`src/rtl/text_pkg.sv`:
```
// Shared definitions for the text-mode screen writer and the display read path.
package text_pkg;
  localparam int COLS_DEF = 80;
  localparam int ROWS_DEF = 30;

  localparam logic [7:0] DEF_ATTR = 8'h70;
  localparam logic [7:0] SPACE    = 8'h20;
  localparam logic [7:0] CH_BS    = 8'h08;
  localparam logic [7:0] CH_LF    = 8'h0A;
  localparam logic [7:0] CH_FF    = 8'h0C;
  localparam logic [7:0] CH_CR    = 8'h0D;

  typedef enum logic [2:0] {IDLE, WR_CHR, WR_ATTR, CLR_ALL, CLR_LINE} state_t;

  typedef struct packed {
    logic        en;
    logic [15:0] addr;
    logic [7:0]  data;
  } wr_t;

  // sel=1 addresses the character byte, sel=0 the attribute byte of a cell
  function automatic logic [15:0] pack_addr(input logic [4:0] row, input logic [6:0] col,
                                            input logic sel);
    return {3'b000, row, col, sel};
  endfunction
endpackage

```
`src/rtl/cell_clear_seq.sv`:
```
// Emits space/attribute byte pairs over a band of rows, one byte per cycle, then pulses done.
module cell_clear_seq
  import text_pkg::*;
#(
  parameter int         COLS     = COLS_DEF,
  parameter int         ROWS     = ROWS_DEF,
  parameter logic [7:0] RST_ATTR = 8'h70
) (
  input  logic       clk,
  input  logic       rst,
  input  logic       start,
  input  logic [4:0] start_row,
  input  logic [5:0] row_cnt,
  input  logic [7:0] attr,
  output wr_t        wr,
  output logic       done
);
  localparam logic [6:0] COL_LAST = 7'(COLS - 1);

  logic       running, sel;
  logic [4:0] row, end_row;
  logic [6:0] col;
  logic [7:0] fill_attr;
  logic       last;

  assign last = !sel && (col == COL_LAST) && (row == end_row);

  // Reset leaves the sequencer already running a full-screen clear.
  always_ff @(posedge clk) begin
    if (rst) begin
      running   <= 1'b1;
      sel       <= 1'b1;
      row       <= '0;
      col       <= '0;
      end_row   <= 5'(ROWS - 1);
      fill_attr <= RST_ATTR;
      done      <= 1'b0;
    end else begin
      done <= 1'b0;
      if (start) begin
        running   <= 1'b1;
        sel       <= 1'b1;
        row       <= start_row;
        col       <= '0;
        end_row   <= start_row + 5'(row_cnt - 6'd1);
        fill_attr <= attr;
      end else if (running) begin
        if (last) begin
          running <= 1'b0;
          done    <= 1'b1;
        end
        sel <= !sel;
        if (!sel) begin
          if (col == COL_LAST) begin
            col <= '0;
            row <= row + 5'd1;
          end else begin
            col <= col + 7'd1;
          end
        end
      end
    end
  end

  assign wr = '{en: running, addr: pack_addr(row, col, sel), data: (sel ? SPACE : fill_attr)};
endmodule

```
`src/rtl/text_writer.sv`:
```
// Host byte stream to text screen RAM writer: cursor, control codes, line and screen clears.
module text_writer
  import text_pkg::*;
#(
  parameter int         COLS     = COLS_DEF,
  parameter int         ROWS     = ROWS_DEF,
  parameter logic [7:0] DEF_ATTR = 8'h70
) (
  input  logic        clk,
  input  logic        rst,
  input  logic        in_valid,
  input  logic [7:0]  in_data,
  output logic        in_ready,
  input  logic        attr_we,
  input  logic [7:0]  attr_in,
  output logic        wr_en,
  output logic [15:0] wr_addr,
  output logic [7:0]  wr_data,
  output logic [6:0]  cur_col,
  output logic [4:0]  cur_row,
  output logic        busy
);
  localparam logic [6:0] COL_LAST = 7'(COLS - 1);
  localparam logic [4:0] ROW_LAST = 5'(ROWS - 1);

  state_t     state;
  logic [7:0] attr, work_attr;
  logic [4:0] row_nxt;
  logic       accept, is_print, wrap;
  logic       seq_start, seq_done;
  logic [4:0] seq_row;
  logic [5:0] seq_cnt;
  wr_t        seq_wr;

  assign accept   = in_valid && in_ready;
  assign is_print = (in_data >= 8'h20) && (in_data <= 8'h7E);
  assign row_nxt  = (cur_row == ROW_LAST) ? 5'd0 : cur_row + 5'd1;
  assign wrap     = (state == WR_ATTR) && (cur_col == COL_LAST);
  assign busy     = !in_ready;

  // Clears are launched on the same edge the FSM enters its clear state.
  always_comb begin
    seq_start = 1'b0;
    seq_row   = row_nxt;
    seq_cnt   = 6'd1;
    if (accept && in_data == CH_FF) begin
      seq_start = 1'b1;
      seq_row   = '0;
      seq_cnt   = 6'(ROWS);
    end else if ((accept && in_data == CH_LF) || wrap) begin
      seq_start = 1'b1;
    end
  end

  cell_clear_seq #(.COLS(COLS), .ROWS(ROWS), .RST_ATTR(DEF_ATTR)) u_clr (
    .clk      (clk),
    .rst      (rst),
    .start    (seq_start),
    .start_row(seq_row),
    .row_cnt  (seq_cnt),
    .attr     (attr),
    .wr       (seq_wr),
    .done     (seq_done)
  );

  always_ff @(posedge clk) begin
    if (rst) begin
      state     <= CLR_ALL;
      in_ready  <= 1'b0;
      wr_en     <= 1'b0;
      wr_addr   <= '0;
      wr_data   <= '0;
      cur_col   <= '0;
      cur_row   <= '0;
      attr      <= DEF_ATTR;
      work_attr <= DEF_ATTR;
    end else begin
      if (attr_we) attr <= attr_in;
      wr_en <= 1'b0;
      case (state)
        IDLE: if (accept) begin
          if (is_print) begin
            wr_en     <= 1'b1;
            wr_addr   <= pack_addr(cur_row, cur_col, 1'b1);
            wr_data   <= in_data;
            work_attr <= attr;
            state     <= WR_CHR;
            in_ready  <= 1'b0;
          end else begin
            case (in_data)
              CH_CR: cur_col <= '0;
              CH_LF: begin
                cur_row  <= row_nxt;
                state    <= CLR_LINE;
                in_ready <= 1'b0;
              end
              CH_BS: if (cur_col != 7'd0) cur_col <= cur_col - 7'd1;
              CH_FF: begin
                cur_row  <= '0;
                cur_col  <= '0;
                state    <= CLR_ALL;
                in_ready <= 1'b0;
              end
              default: ;
            endcase
          end
        end
        WR_CHR: begin
          wr_en   <= 1'b1;
          wr_addr <= pack_addr(cur_row, cur_col, 1'b0);
          wr_data <= work_attr;
          state   <= WR_ATTR;
        end
        WR_ATTR: begin
          if (cur_col == COL_LAST) begin
            cur_col <= '0;
            cur_row <= row_nxt;
            state   <= CLR_LINE;
          end else begin
            cur_col  <= cur_col + 7'd1;
            state    <= IDLE;
            in_ready <= 1'b1;
          end
        end
        CLR_ALL, CLR_LINE: begin
          wr_en   <= seq_wr.en;
          wr_addr <= seq_wr.addr;
          wr_data <= seq_wr.data;
          if (seq_done) begin
            state    <= IDLE;
            in_ready <= 1'b1;
          end
        end
        default: state <= IDLE;
      endcase
    end
  end
endmodule

```
`config.mk`:
```
export PLATFORM = ihp-sg13g2
export DESIGN_NAME = text_writer
export DESIGN_NICKNAME = d
export VERILOG_FILES = /design/src/rtl/text_pkg.sv /design/src/rtl/cell_clear_seq.sv /design/src/rtl/text_writer.sv
export SDC_FILE = /design/constraint.sdc
export NUM_CORES = 1
export LEC_CHECK = 0
export BUFFER_PORTS_ARGS = -buffer_cell sg13g2_buf_2
export CORE_ASPECT_RATIO = 1.1
export CORE_MARGIN = 20
export CORE_UTILIZATION = 41
export CTS_CLUSTER_SIZE = 7
export DETAILED_ROUTE_END_ITERATION = 8
export GPL_ROUTABILITY_DRIVEN = 0
export GPL_TIMING_DRIVEN = 0
export PLACE_DENSITY_LB_ADDON = 0.25
export SLEW_MARGIN = 15
export SYNTH_ARGS = -nofsm -noshare
export SYNTH_HDL_FRONTEND = slang
export SYNTH_SLANG_ARGS = --single-unit
```
`constraint.sdc`:
```
create_clock -name clk -period 3.2 [get_ports clk]
set_input_delay 0.32 -clock clk [delete_from_list [all_inputs] [get_ports clk]]
set_output_delay 0.32 -clock clk [all_outputs]
set_load 0.03 [all_outputs]
```
==> results of run 1 <==
through the flow:
| step | power [µW] | area (µm²) | worst slack, ps | util [%] |
|---|---|---|---|---|
| floorplan | 2300 | 9430 | 1810 | - |
| global placement | 2570 | 9890 | 1530 | 48.0 |
| detailed placement | 2640 | 10100 | 1170 | 49.1 |
| CTS | 3770 | 10900 | 1230 | 53.1 |
| global route | 3920 | 10900 | 1020 | 53.1 |
| finish | 3730 | 10900 | 1230 | 53.1 |
placed cells by master (no fill, tap or decap), types with 4 or more instances in the layout:
cell type,instances
a21o_1,4
a21oi_1,33
a221oi_1,18
a22oi_1,12
and2_1,5
and3_1,11
buf_1,56
buf_16,16
buf_2,63
buf_4,7
buf_8,11
dfrbpq_1,82
inv_1,31
mux2_1,17
nand2_1,51
nand2b_1,15
nand3_1,16
nand3b_1,10
nand4_1,8
nor2_1,60
nor2b_1,26
nor3_1,30
nor4_1,8
o21ai_1,39
or2_1,13
tiehi,82
xnor2_1,5
xor2_1,8
power by group:
group,internal (µW),switching (µW)
sequential,1560,51.0
combinational,390,619
clock,761,347
total,2720,1020
kinds of logic after synthesis:
| logic type | count (synthesis) | share of synthesized area (%) |
|---|---|---|
| multiplexers | 18 | 3.93 |
| buffers and inverters | 71 | 8.16 |
| XOR/XNOR | 13 | 2.14 |
| AO/OA/AOI/OAI | 106 | 12.4 |
| AND/OR/NAND/NOR | 270 | 27.7 |
| flip-flops | 82 | 45.5 |
| other | 2 | 0.164 |
worst paths after layout:
check               startpoint            to  slack, ps
setup / recovery      state[2]    wr_addr[9]       1230
hold / removal      attr_in[3]       attr[3]        190
setup reg to reg      state[2]    wr_addr[9]       1230
hold reg to reg   work_attr[1]  work_attr[1]        310
area by class of cell:
class	count	area [µm²]	share of cell area [%]
inverter	17	92.5	0.846
tie	85	617	5.64
clock buffer	17	749	6.85
sequential	82	4020	36.7
clock inverter	14	76.2	0.697
buffer	54	628	5.74
timing repair buffer	82	688	6.29
multi-input combinational	407	4070	37.2
worst reg2reg max path: stages (launching register included):
cell and delay, ps:
dfrbpq_1 170, buf_2 80, buf_1 150, or2_1 140, buf_2 110, nor2_2 140, nand3_1 110, buf_2 120
nand2_2 40, buf_8 80, buf_1 180, buf_8 130, buf_1 200, nor2_1 90, nor3_1 100
routing by layer:
metal,vias to the layer above,wire length [µm],share of wire [%],track usage [%]
Metal5,-,18,0.096,0
Metal2,1973,9340,50,18.5
Metal4,6,892,4.7,0.0779
Metal3,148,8550,45,12.1
Metal1,2310,-,-,-
sequential cells by signal, summed over array words and instances (netlist names), 7 cells and up:
| signal | cells |
|---|---|
| work_attr | 8 |
| cur_col | 7 |
| u_clr.col | 7 |
| u_clr.fill_attr | 8 |
| wr_data | 8 |
| attr | 8 |
| wr_addr | 13 |
==> metrics.md, run 1 <==
| Metric | Value |
|---|---|
| Status | finished with violations |
| Failing checks | max-fanout violations |
| Final min period | just under 2000 ps |
| Starting Density | between 40% and 50% |
| Clock root buffer | buf_8 |
| Syn-to-layout area delta | 24.0% |
| Overflow after GRT | 0 |
| Clock skew | between 10 and 15 ps |
| Tot GR Track Use | around 7.5% |
| Core area | around 20000 µm² |
| Register bit total from synthesis | 82 |
| Critical path buffers and inverters | 8 |
| Htree depth | 4 |
| Most numerous cell in the Yosys netlist | dfrbpq_1 |
| Worst hold margin | ~190 ps |
| CTS tree | done |
| Worst EP arrival | 2130 ps |
| Synth area leaders | dfrbpq_1, nor2_1, nand2_1, o21ai_1, mux2_1 |
| Pleak | between 0.6 and 0.7 µW |
| Clock transition at the registers of the reported paths | 30 ps |
| Final wirelength | 18.8 mm |
| CP Depth | 14 |
| Drt first pass iters | 5 |
| Worst Hold Depth | 3 |
| Pwr dens | 341 nW/µm² |
| Worst skew pair latency | 300 ps |
| Post-DR wirelength/cell | around 25 µm |
| Port-buffer cells | roughly 50 |
| Cell total after placement | around 730 |
| Maximum number of pins on one net before global-route repair | 17 |
| DRC | 0 |
| Fmax | roughly 0.51 GHz |
| Slowest stage cell on the critical path | buf_1 |
| Cell Area, Synth | 8830 µm² |
| Vias in the first global route | ~4500 |
| Crit. End Element | flip-flop |
| # rows | 39 |
| Die height | slightly below 200 µm |
| Worst path top cell family by delay | buffers and inverters |
| Max Slew Vio Count | 0 |
| Synth cell count leaders | dfrbpq_1, nor2_1, nand2_1, o21ai_1, a21oi_1 |
| DIE WIDTH | 180 µm |
| First-pass GRT wire length | 29.4 mm |
| Crit Path Category | flip-flop to flip-flop |
| Max-fanout violation count | 1 |
| Worst slew pin tran | approximately 390 ps |
| Final nets | roughly 770 |
| Final setup TNS | 0 ps |
| Layout Cells excl Fill | around 760 |
| Hold crit path type | input pin to flip-flop |
| Final setup viols | 0 |
| CP Cell Sequence | buf_2 > buf_1 > or2_1 > buf_2 > nor2_2 > nand3_1 > buf_2 > nand2_2 > buf_8 > buf_1 > buf_8 > buf_1 > nor2_1 > nor3_1 |
| Synth top area share | between 40 and 50% |
| Worst IR Drop VDD | 3.56 mV |
| Post-route ant nets | 0 |
| Initial antenna violation count | 0 |
| Hpwl dp | approximately 15 mm |
| Sequential share of the synthesized area | a little under half |
| Crit path max fanout | 8 |
| # Taps | 0 |
| Hold Buf Count CTS | 0 |
| Diode count | 0 |
| Max clock buf depth | 2 |
| Yosys cell types | 38 |
| YS warnings | 1 |
| Slowest Stage Delay on Critical Path | 200 ps |
| Synth area leader | dfrbpq_1 |
| Share of cells above drive strength 1 | between 10 and 15% |
| Synthesized instance count | between 500 and 600 |
| Initial DRC Count | roughly 400 |
| Total number of vias | around 4400 |
| Top_reg_cell synth | dfrbpq_1 |
| MaxCap Viol Count | 0 |
| Final period util | 61.7% |
| CP startpoint kind | flip-flop |
| Cts bufs inserted | 17 |
| Hold Vio Cnt, Final | 0 |
| Cell depth of the worst flop-to-flop path | 14 |
| Required @ worst endpoint | around 3400 ps |
| Filler cell count | approximately 1200 |
| Mean Syn Cell Area | between 15 and 20 µm² |
| Number of placed I/O pins | approximately 60 |
| Gates resized, CTS repair | 0 |
| Clk sink count | between 80 and 90 |
| Relative slew slack | between 80 and 90% |
| Vias per cell | a little under 6 |
| Post-CTS setup buffer count | 0 |
| RSZ-0062 raised after global routing | no |
| Die area | approximately 35000 µm² |
No activity file was read; power rests on OpenSTA's default activity.
==> run 2, diff against run 1 <==
Settings changed: ABC_AREA set to 1.
Clock period 3.2 ns to 2 ns, I/O delays scaled along.
==> run 2 against run 1 <==
  * The flow still finishes with violations (max-fanout violations)
  * Sequential share of layout area rose by 2.9 points
  * Synthesized cell count fell by 1.8%
  * Combinational power rose by 94%
  * Non-clock buffer count fell by 31
  * Hold slack got worse by 79 ps
  * Power rose by 73%
  * Wire length fell by 4.8%
  * Maximum frequency rose by 5.9%
  * Area after synthesis fell by 8.5%
  * Largest cell class is now registers
==> metrics.md, run 2 <==
| Metric | Value |
|---|---|
| Worst slew pin tran | ~310 ps |
| Fmax | roughly 0.54 GHz |
| Relative slew slack | about 90% |
| Vias in the first global route | roughly 4200 |
| Most numerous cell in the Yosys netlist | dfrbpq_1 |
| Synth area leader | dfrbpq_1 |
| Clock transition at the registers of the reported paths | approximately 30 ps |
| MaxCap Viol Count | 0 |
| Synthesized instance count | 552 |
| YS warnings | 1 |
| Place WS | approximately 73 ps |
| FF-to-FF End | wr_data[0] |
| Multiplexer share of the synthesized area | 0% |
| Synth area leaders | dfrbpq_1, a21oi_1, nand2_1, o21ai_1, nor2_1 |
| Util after Layout | 52.9% |
| R2r setup slk | between 100 and 150 ps |
| Sequential share of the synthesized area | between 40% and 50% |
| Largest reg by FF count | wr_addr |
| Worst skew pair latency | 300 ps |
| Vias per cell | around 5.6 |
| Crit path to | wr_data[0] |
| DIE WIDTH | ~170 µm |
| Compound-gate portion of the synthesized area | 17.9% |
| Final setup viols | 0 |
| Gr busiest metal | Metal2 |
| Overflow after GRT | 0 |
| Required @ worst endpoint | 2170 ps |
| Yosys cell types | 33 |
| RSZ-0062 raised after global routing | no |
| Number of placed I/O pins | just under 60 |
| Final setup TNS | 0 ps |
| Metal4 Use GR | less than 1% |
| Starting Density | approximately 42% |
| Synth cell count leaders | dfrbpq_1, nand2_1, a21oi_1, o21ai_1, inv_1 |
| Register bit total from synthesis | about 80 |
| Clk sink count | 82 |
| Final wirelength | 17.9 mm |
| Largest register FFs | 13 |
| Cts bufs inserted | 17 |
| Crit. End Element | flip-flop |
| Worst IR Drop VDD | ~10 mV |
| Largest family of logic cells by synthesized area | simple AND/OR/NAND/NOR gates |
| Share of cells above drive strength 1 | around 15% |
| Failing checks | max-fanout violations |
| Simple-gate share of the synthesized area | about 22% |
| Max Slew Vio Count | 0 |
| Core area | about 19000 µm² |
| Diode count | 0 |
| Post-DR wirelength/cell | 24.1 µm |
| Initial DRC Count | 252 |
| Hpwl dp | between 10 and 15 mm |
| CTS tree | done |
| Hold crit path type | input pin to flip-flop |
| Initial antenna violation count | 0 |
| Die area | around 33000 µm² |
| Worst hold margin | 115 ps |
| Synth top area share | 49.8% |
| Htree depth | 4 |
| Cell depth of the worst flop-to-flop path | 13 |
| Metal2 usage | between 20% and 30% |
| Worst R2R Start | state[1] |
| Most frequent cells in the layout | dfrbpq_1, tiehi, nand2_1 |
| Tot GR Track Use | under 10% |
| Port-buffer cells | 53 |
| Syn-to-layout area delta | 25.6% |
| Maximum number of pins on one net before global-route repair | 17 |
| Drt first pass iters | 4 |
| Cell Area, Synth | between 8000 and 9000 µm² |
| Pleak | a little over 0.6 µW |
| Clock root buffer | buf_8 |
| # Taps | 0 |
| Pwr dens | 639 nW/µm² |
| Xor and xnor area share after synthesis | about 2.3% |
| Grt Metal3 use | ~11% |
| Total number of vias | a little over 4000 |
| Die height | between 150 and 200 µm |
| Status | finished with violations |
| Max clock buf depth | 2 |
| Hold Buf Count CTS | 0 |
| Crit path max fanout | 8 |
| CP startpoint kind | flip-flop |
| DRC | 0 |
| Final period util | approximately 93% |
| Worst EP arrival | slightly above 2000 ps |
| Hold Vio Cnt, Final | 0 |
| Mean Syn Cell Area | 14.6 µm² |
| Worst Setup SP | state[1] |
| # rows | 38 |
| First-pass GRT wire length | 27.8 mm |
| Top_reg_cell synth | dfrbpq_1 |
| Max-fanout violation count | 1 |
| Post-route ant nets | 0 |
| Crit Path Category | flip-flop to flip-flop |
| Final nets | between 700 and 800 |
| PnR worst setup slack | 136 ps |
| Final min period | approximately 1900 ps |
| Clock skew | roughly 12 ps |
[run 2: cell count changes after synthesis, moves of 8 or more]
cell,delta
a21oi_1,+44
inv_1,+35
nand2_1,+28
o21ai_1,+24
nor3_1,-19
mux2_1,-17
a221oi_1,-13
nor2_1,-13
or2_1,-13
nor2b_1,-12
and3_1,-10
nand3b_1,-9
buf_1,-8
nand3_1,+8
[run 2: cell type report]
cell class / count / area, µm²
fill: 1148 / 9020
clock inverter: 14 / 76.2
clock buffer: 17 / 749
buffer: 30 / 312
timing repair buffer: 75 / 642
multi-input combinational: 381 / 3410
inverter: 57 / 319
sequential: 82 / 4020
tie: 85 / 617
[run 2: cell families (layout without fill, tap and decap cells)]
group / after synthesis / after routing
compound gates: 154 / 154
xor+xnor: 13 / 13
buf+inv: 87 / 193
flops: 82 / 82
other cells: 2 / 85
simple gates: 214 / 214
[run 2: power breakdown]
| part | switching (µW) | internal [µW] |
|---|---|---|
| sequential | 128 | 2620 |
| clock | 554 | 1220 |
| combinational | 1290 | 665 |
| total | 1980 | 4500 |
[run 2: through the flow]
stage                     power (µW)  cell area (µm²)  instances
after floorplan                 4020             8680        635
after global placement          4580             9160        688
after detailed placement        4720             9320        710
after CTS                       6510            10100        741
after global routing            6810            10100        741
final                           6480            10100        741
[run 2: what timing repair did]
action / in CTS / in global routing
setup buffers: 0 / 0
setup endpoints to repair: 0 / 6
resized for setup: 0 / 1
[run 2: critical path, cell delays in order (launching register included)]
cell and delay (ps):
dfrbpq_1 210, inv_1 90, nand2_1 110, nor2_2 140, nand3_1 110, buf_4 90
buf_1 150, nand2_1 80, buf_4 100, buf_1 190, buf_8 130, buf_1 170
o21ai_1 100, a21oi_1 80
[run 2: worst min path at each step]
stage / start / end / slack [ps] / cells after the start
floorplan: u_clr.fill_attr[1] / u_clr.fill_attr[1] / 270 / 2
global placement: u_clr.fill_attr[3] / u_clr.fill_attr[3] / 280 / 2
detailed placement: u_clr.fill_attr[3] / u_clr.fill_attr[3] / 280 / 2
CTS: attr_in[7] / attr[7] / 90 / 3
global route: attr_in[7] / attr[7] / 100 / 3
finish: attr_in[6] / attr[6] / 120 / 3
[run 2: routing by layer]
metal | wire length (µm) | share of wire, %
Metal4 | 630 | 3.5
Metal2 | 9940 | 56
Metal3 | 7310 | 41
Metal5 | 0 | 0
==> run 3, diff against run 2 <==
Settings changed: SETUP_SLACK_MARGIN set to 0.2.
==> run 3 against run 2 <==
  * The run still ends with max-fanout violations unresolved
  * Utilization is essentially flat
  * Clock power about the same
  * Global-route usage is essentially flat
  * Sequential share of layout area is essentially flat
  * Power is 0.22% higher
  * Worst setup slack gained 180 ps
  * Flip-flop and latch count stayed put
  * Die area unchanged
  * Final cell count unchanged
==> metrics.md, run 3 (synthesis gave the netlist of run 2 again) <==
| Metric | Value |
|---|---|
| Status | finished with violations |
| Failing checks | max-fanout violations |
| Fmax | between 0.5 and 0.6 GHz |
| Vias in the first global route | 4183 |
| Hpwl dp | between 10 and 15 mm |
| Crit. End Element | flip-flop |
| Worst skew pair latency | 300 ps |
| Clock root buffer | buf_8 |
| Post-DR wirelength/cell | about 24 µm |
| Cts bufs inserted | 17 |
| Number of placed I/O pins | a little under 60 |
| Initial DRC Count | ~240 |
| Slowest Stage Delay on Critical Path | roughly 200 ps |
| Final nets | between 700 and 800 |
| Clk sink count | a little over 80 |
| Largest register FFs | 13 |
| Hold Buf Count CTS | 0 |
| CTS tree | done |
| DIE WIDTH | 174 µm |
| # Taps | 0 |
| Filler cell count | 1146 |
| PnR worst setup slack | 317 ps |
| Pleak | between 0.6 and 0.7 µW |
| Critical path buffers and inverters | 7 |
| Post-route cell area | just over 10000 µm² |
| Worst path top cell family by delay | buffers and inverters |
| CP Cell Sequence | inv_1 > nand2_1 > nor2_2 > nand3_1 > buf_4 > buf_2 > nand2_1 > buf_4 > buf_2 > buf_8 > buf_2 > o21ai_1 > a21oi_1 |
| Worst R2R Start | state[1] |
| Syn-to-layout area delta | 25.7% |
| CP startpoint kind | flip-flop |
| Htree depth | 4 |
| Final setup TNS | 0 ps |
| DRC | 0 |
| Maximum number of pins on one net before global-route repair | 17 |
| Internal | ~4500 µW |
| Pwr dens | ~640 nW/µm² |
| Max-fanout violation count | 1 |
| Final wirelength | 17.9 mm |
| Worst EP arrival | approximately 1900 ps |
| Util after Layout | 53.0% |
| RSZ-0062 raised after global routing | no |
| First-pass GRT wire length | between 20 and 30 mm |
| Diode count | 0 |
| Starting Density | a little over two fifths |
| Sequential fraction of design power | ~42% |
| Port-buffer cells | 53 |
| Share of cells above drive strength 1 | between 10% and 20% |
| Place WS | 72.7 ps |
| Sw Share | between 30% and 40% |
| Metal2 wire length | about 9.8 mm |
| Overflow after GRT | 0 |
| Worst Setup SP | state[1] |
| Worst slew pin tran | just under 300 ps |
| Post-CTS setup buffer count | 0 |
| Required @ worst endpoint | 2170 ps |
| Worst hold margin | ~110 ps |
| Die area | 32500 µm² |
| Clock transition at the registers of the reported paths | roughly 30 ps |
| Combinational Power Share | between 30% and 40% |
| Switching pwr | between 1500 and 2000 µW |
| Vias per cell | ~5.6 |
| Metal3 WL | 7.31 mm |
| Total number of vias | 4183 |
| Drt first pass iters | 5 |
| Max clock buf depth | 2 |
| # rows | 38 |
| Crit Path Category | flip-flop to flip-flop |
| Worst IR Drop VDD | roughly 10 mV |
| Hold Vio Cnt, Final | 0 |
| Die height | ~190 µm |
| Largest reg by FF count | wr_addr |
| DP Area | 9320 µm² |
| Post-route ant nets | 0 |
| MaxCap Viol Count | 0 |
| Most frequent cells in the layout | dfrbpq_1, tiehi, nand2_1 |
| Initial antenna violation count | 0 |
| Core area | about 19000 µm² |
| Crit path max fanout | 8 |
| Crit-path most repeated cell | buf_2 |
| Slowest stage cell on the critical path | dfrbpq_1 |
| Final min period | approximately 1700 ps |
| Hold crit path type | input pin to flip-flop |
| Routed wl Metal4 | 721 µm |
| Final setup viols | 0 |
| Clock Power Share | 27.3% |
| Relative slew slack | between 80 and 90% |
| Max Slew Vio Count | 0 |
| Tot GR Track Use | under 10% |
| Min-delay src | attr_in[6] |
| Final period util | 84.1% |
| Clock skew | 11.6 ps |
run 3: metal layers:
metal / part of all wire (%) / up-vias / GRT usage [%]
Metal1: - / 2180 / -
Metal5: 0 / - / 0
Metal3: 41 / 145 / 11.2
Metal2: 55 / 1858 / 20.6
Metal4: 4.0 / 0 / 0.116
run 3: timing repair:
action                                  CTS  global route
endpoints found under the setup margin    9            13
pin swaps                                 0             1
gates cloned                              0             0
resized for setup                         2             2
run 3: path summary, 6_finish.rpt:
path              depth (start not counted)                 end  slack [ps]
setup / recovery                         13          wr_data[0]         320
hold / removal                            3             attr[6]         110
setup reg to reg                         13          wr_data[0]         320
hold reg to reg                           2  u_clr.fill_attr[2]         290
run 3: through the flow:
step	instances	total power, µW
4_1_cts	741	6520
2_1_floorplan	635	4020
3_5_place_dp	710	4720
3_3_place_gp	688	4580
6_report	741	6490
5_1_grt	741	6820
run 3: final cells by class:
type                            count  area, µm²  area share [%]
Sequential cell                    82       4020            39.6
Buffer                             30        312            3.07
Multi-Input combinational cell    381       3410            33.6
Tie cell                           85        617            6.08
Timing Repair Buffer               75        648            6.38
Clock inverter                     14       76.2           0.751
Inverter                           57        319            3.15
Clock buffer                       17        749            7.38
run 3: worst register-to-register path, stage delays in order, from the launching register on:
cell and delay [ps]:
dfrbpq_1 200, inv_1 90, nand2_1 110, nor2_2 140
nand3_1 110, buf_4 90, buf_2 120, nand2_1 60
buf_4 100, buf_2 140, buf_8 100, buf_2 130
o21ai_1 80, a21oi_1 80
run 3: power by group through the flow:
stage	sequential (µW)	combinational [µW]	clock, µW
finish	2750	1970	1770
global route	2770	2170	1870
CTS	2750	1970	1800
detailed placement	2770	1950	0
global placement	2760	1820	0
floorplan	2980	1050	0
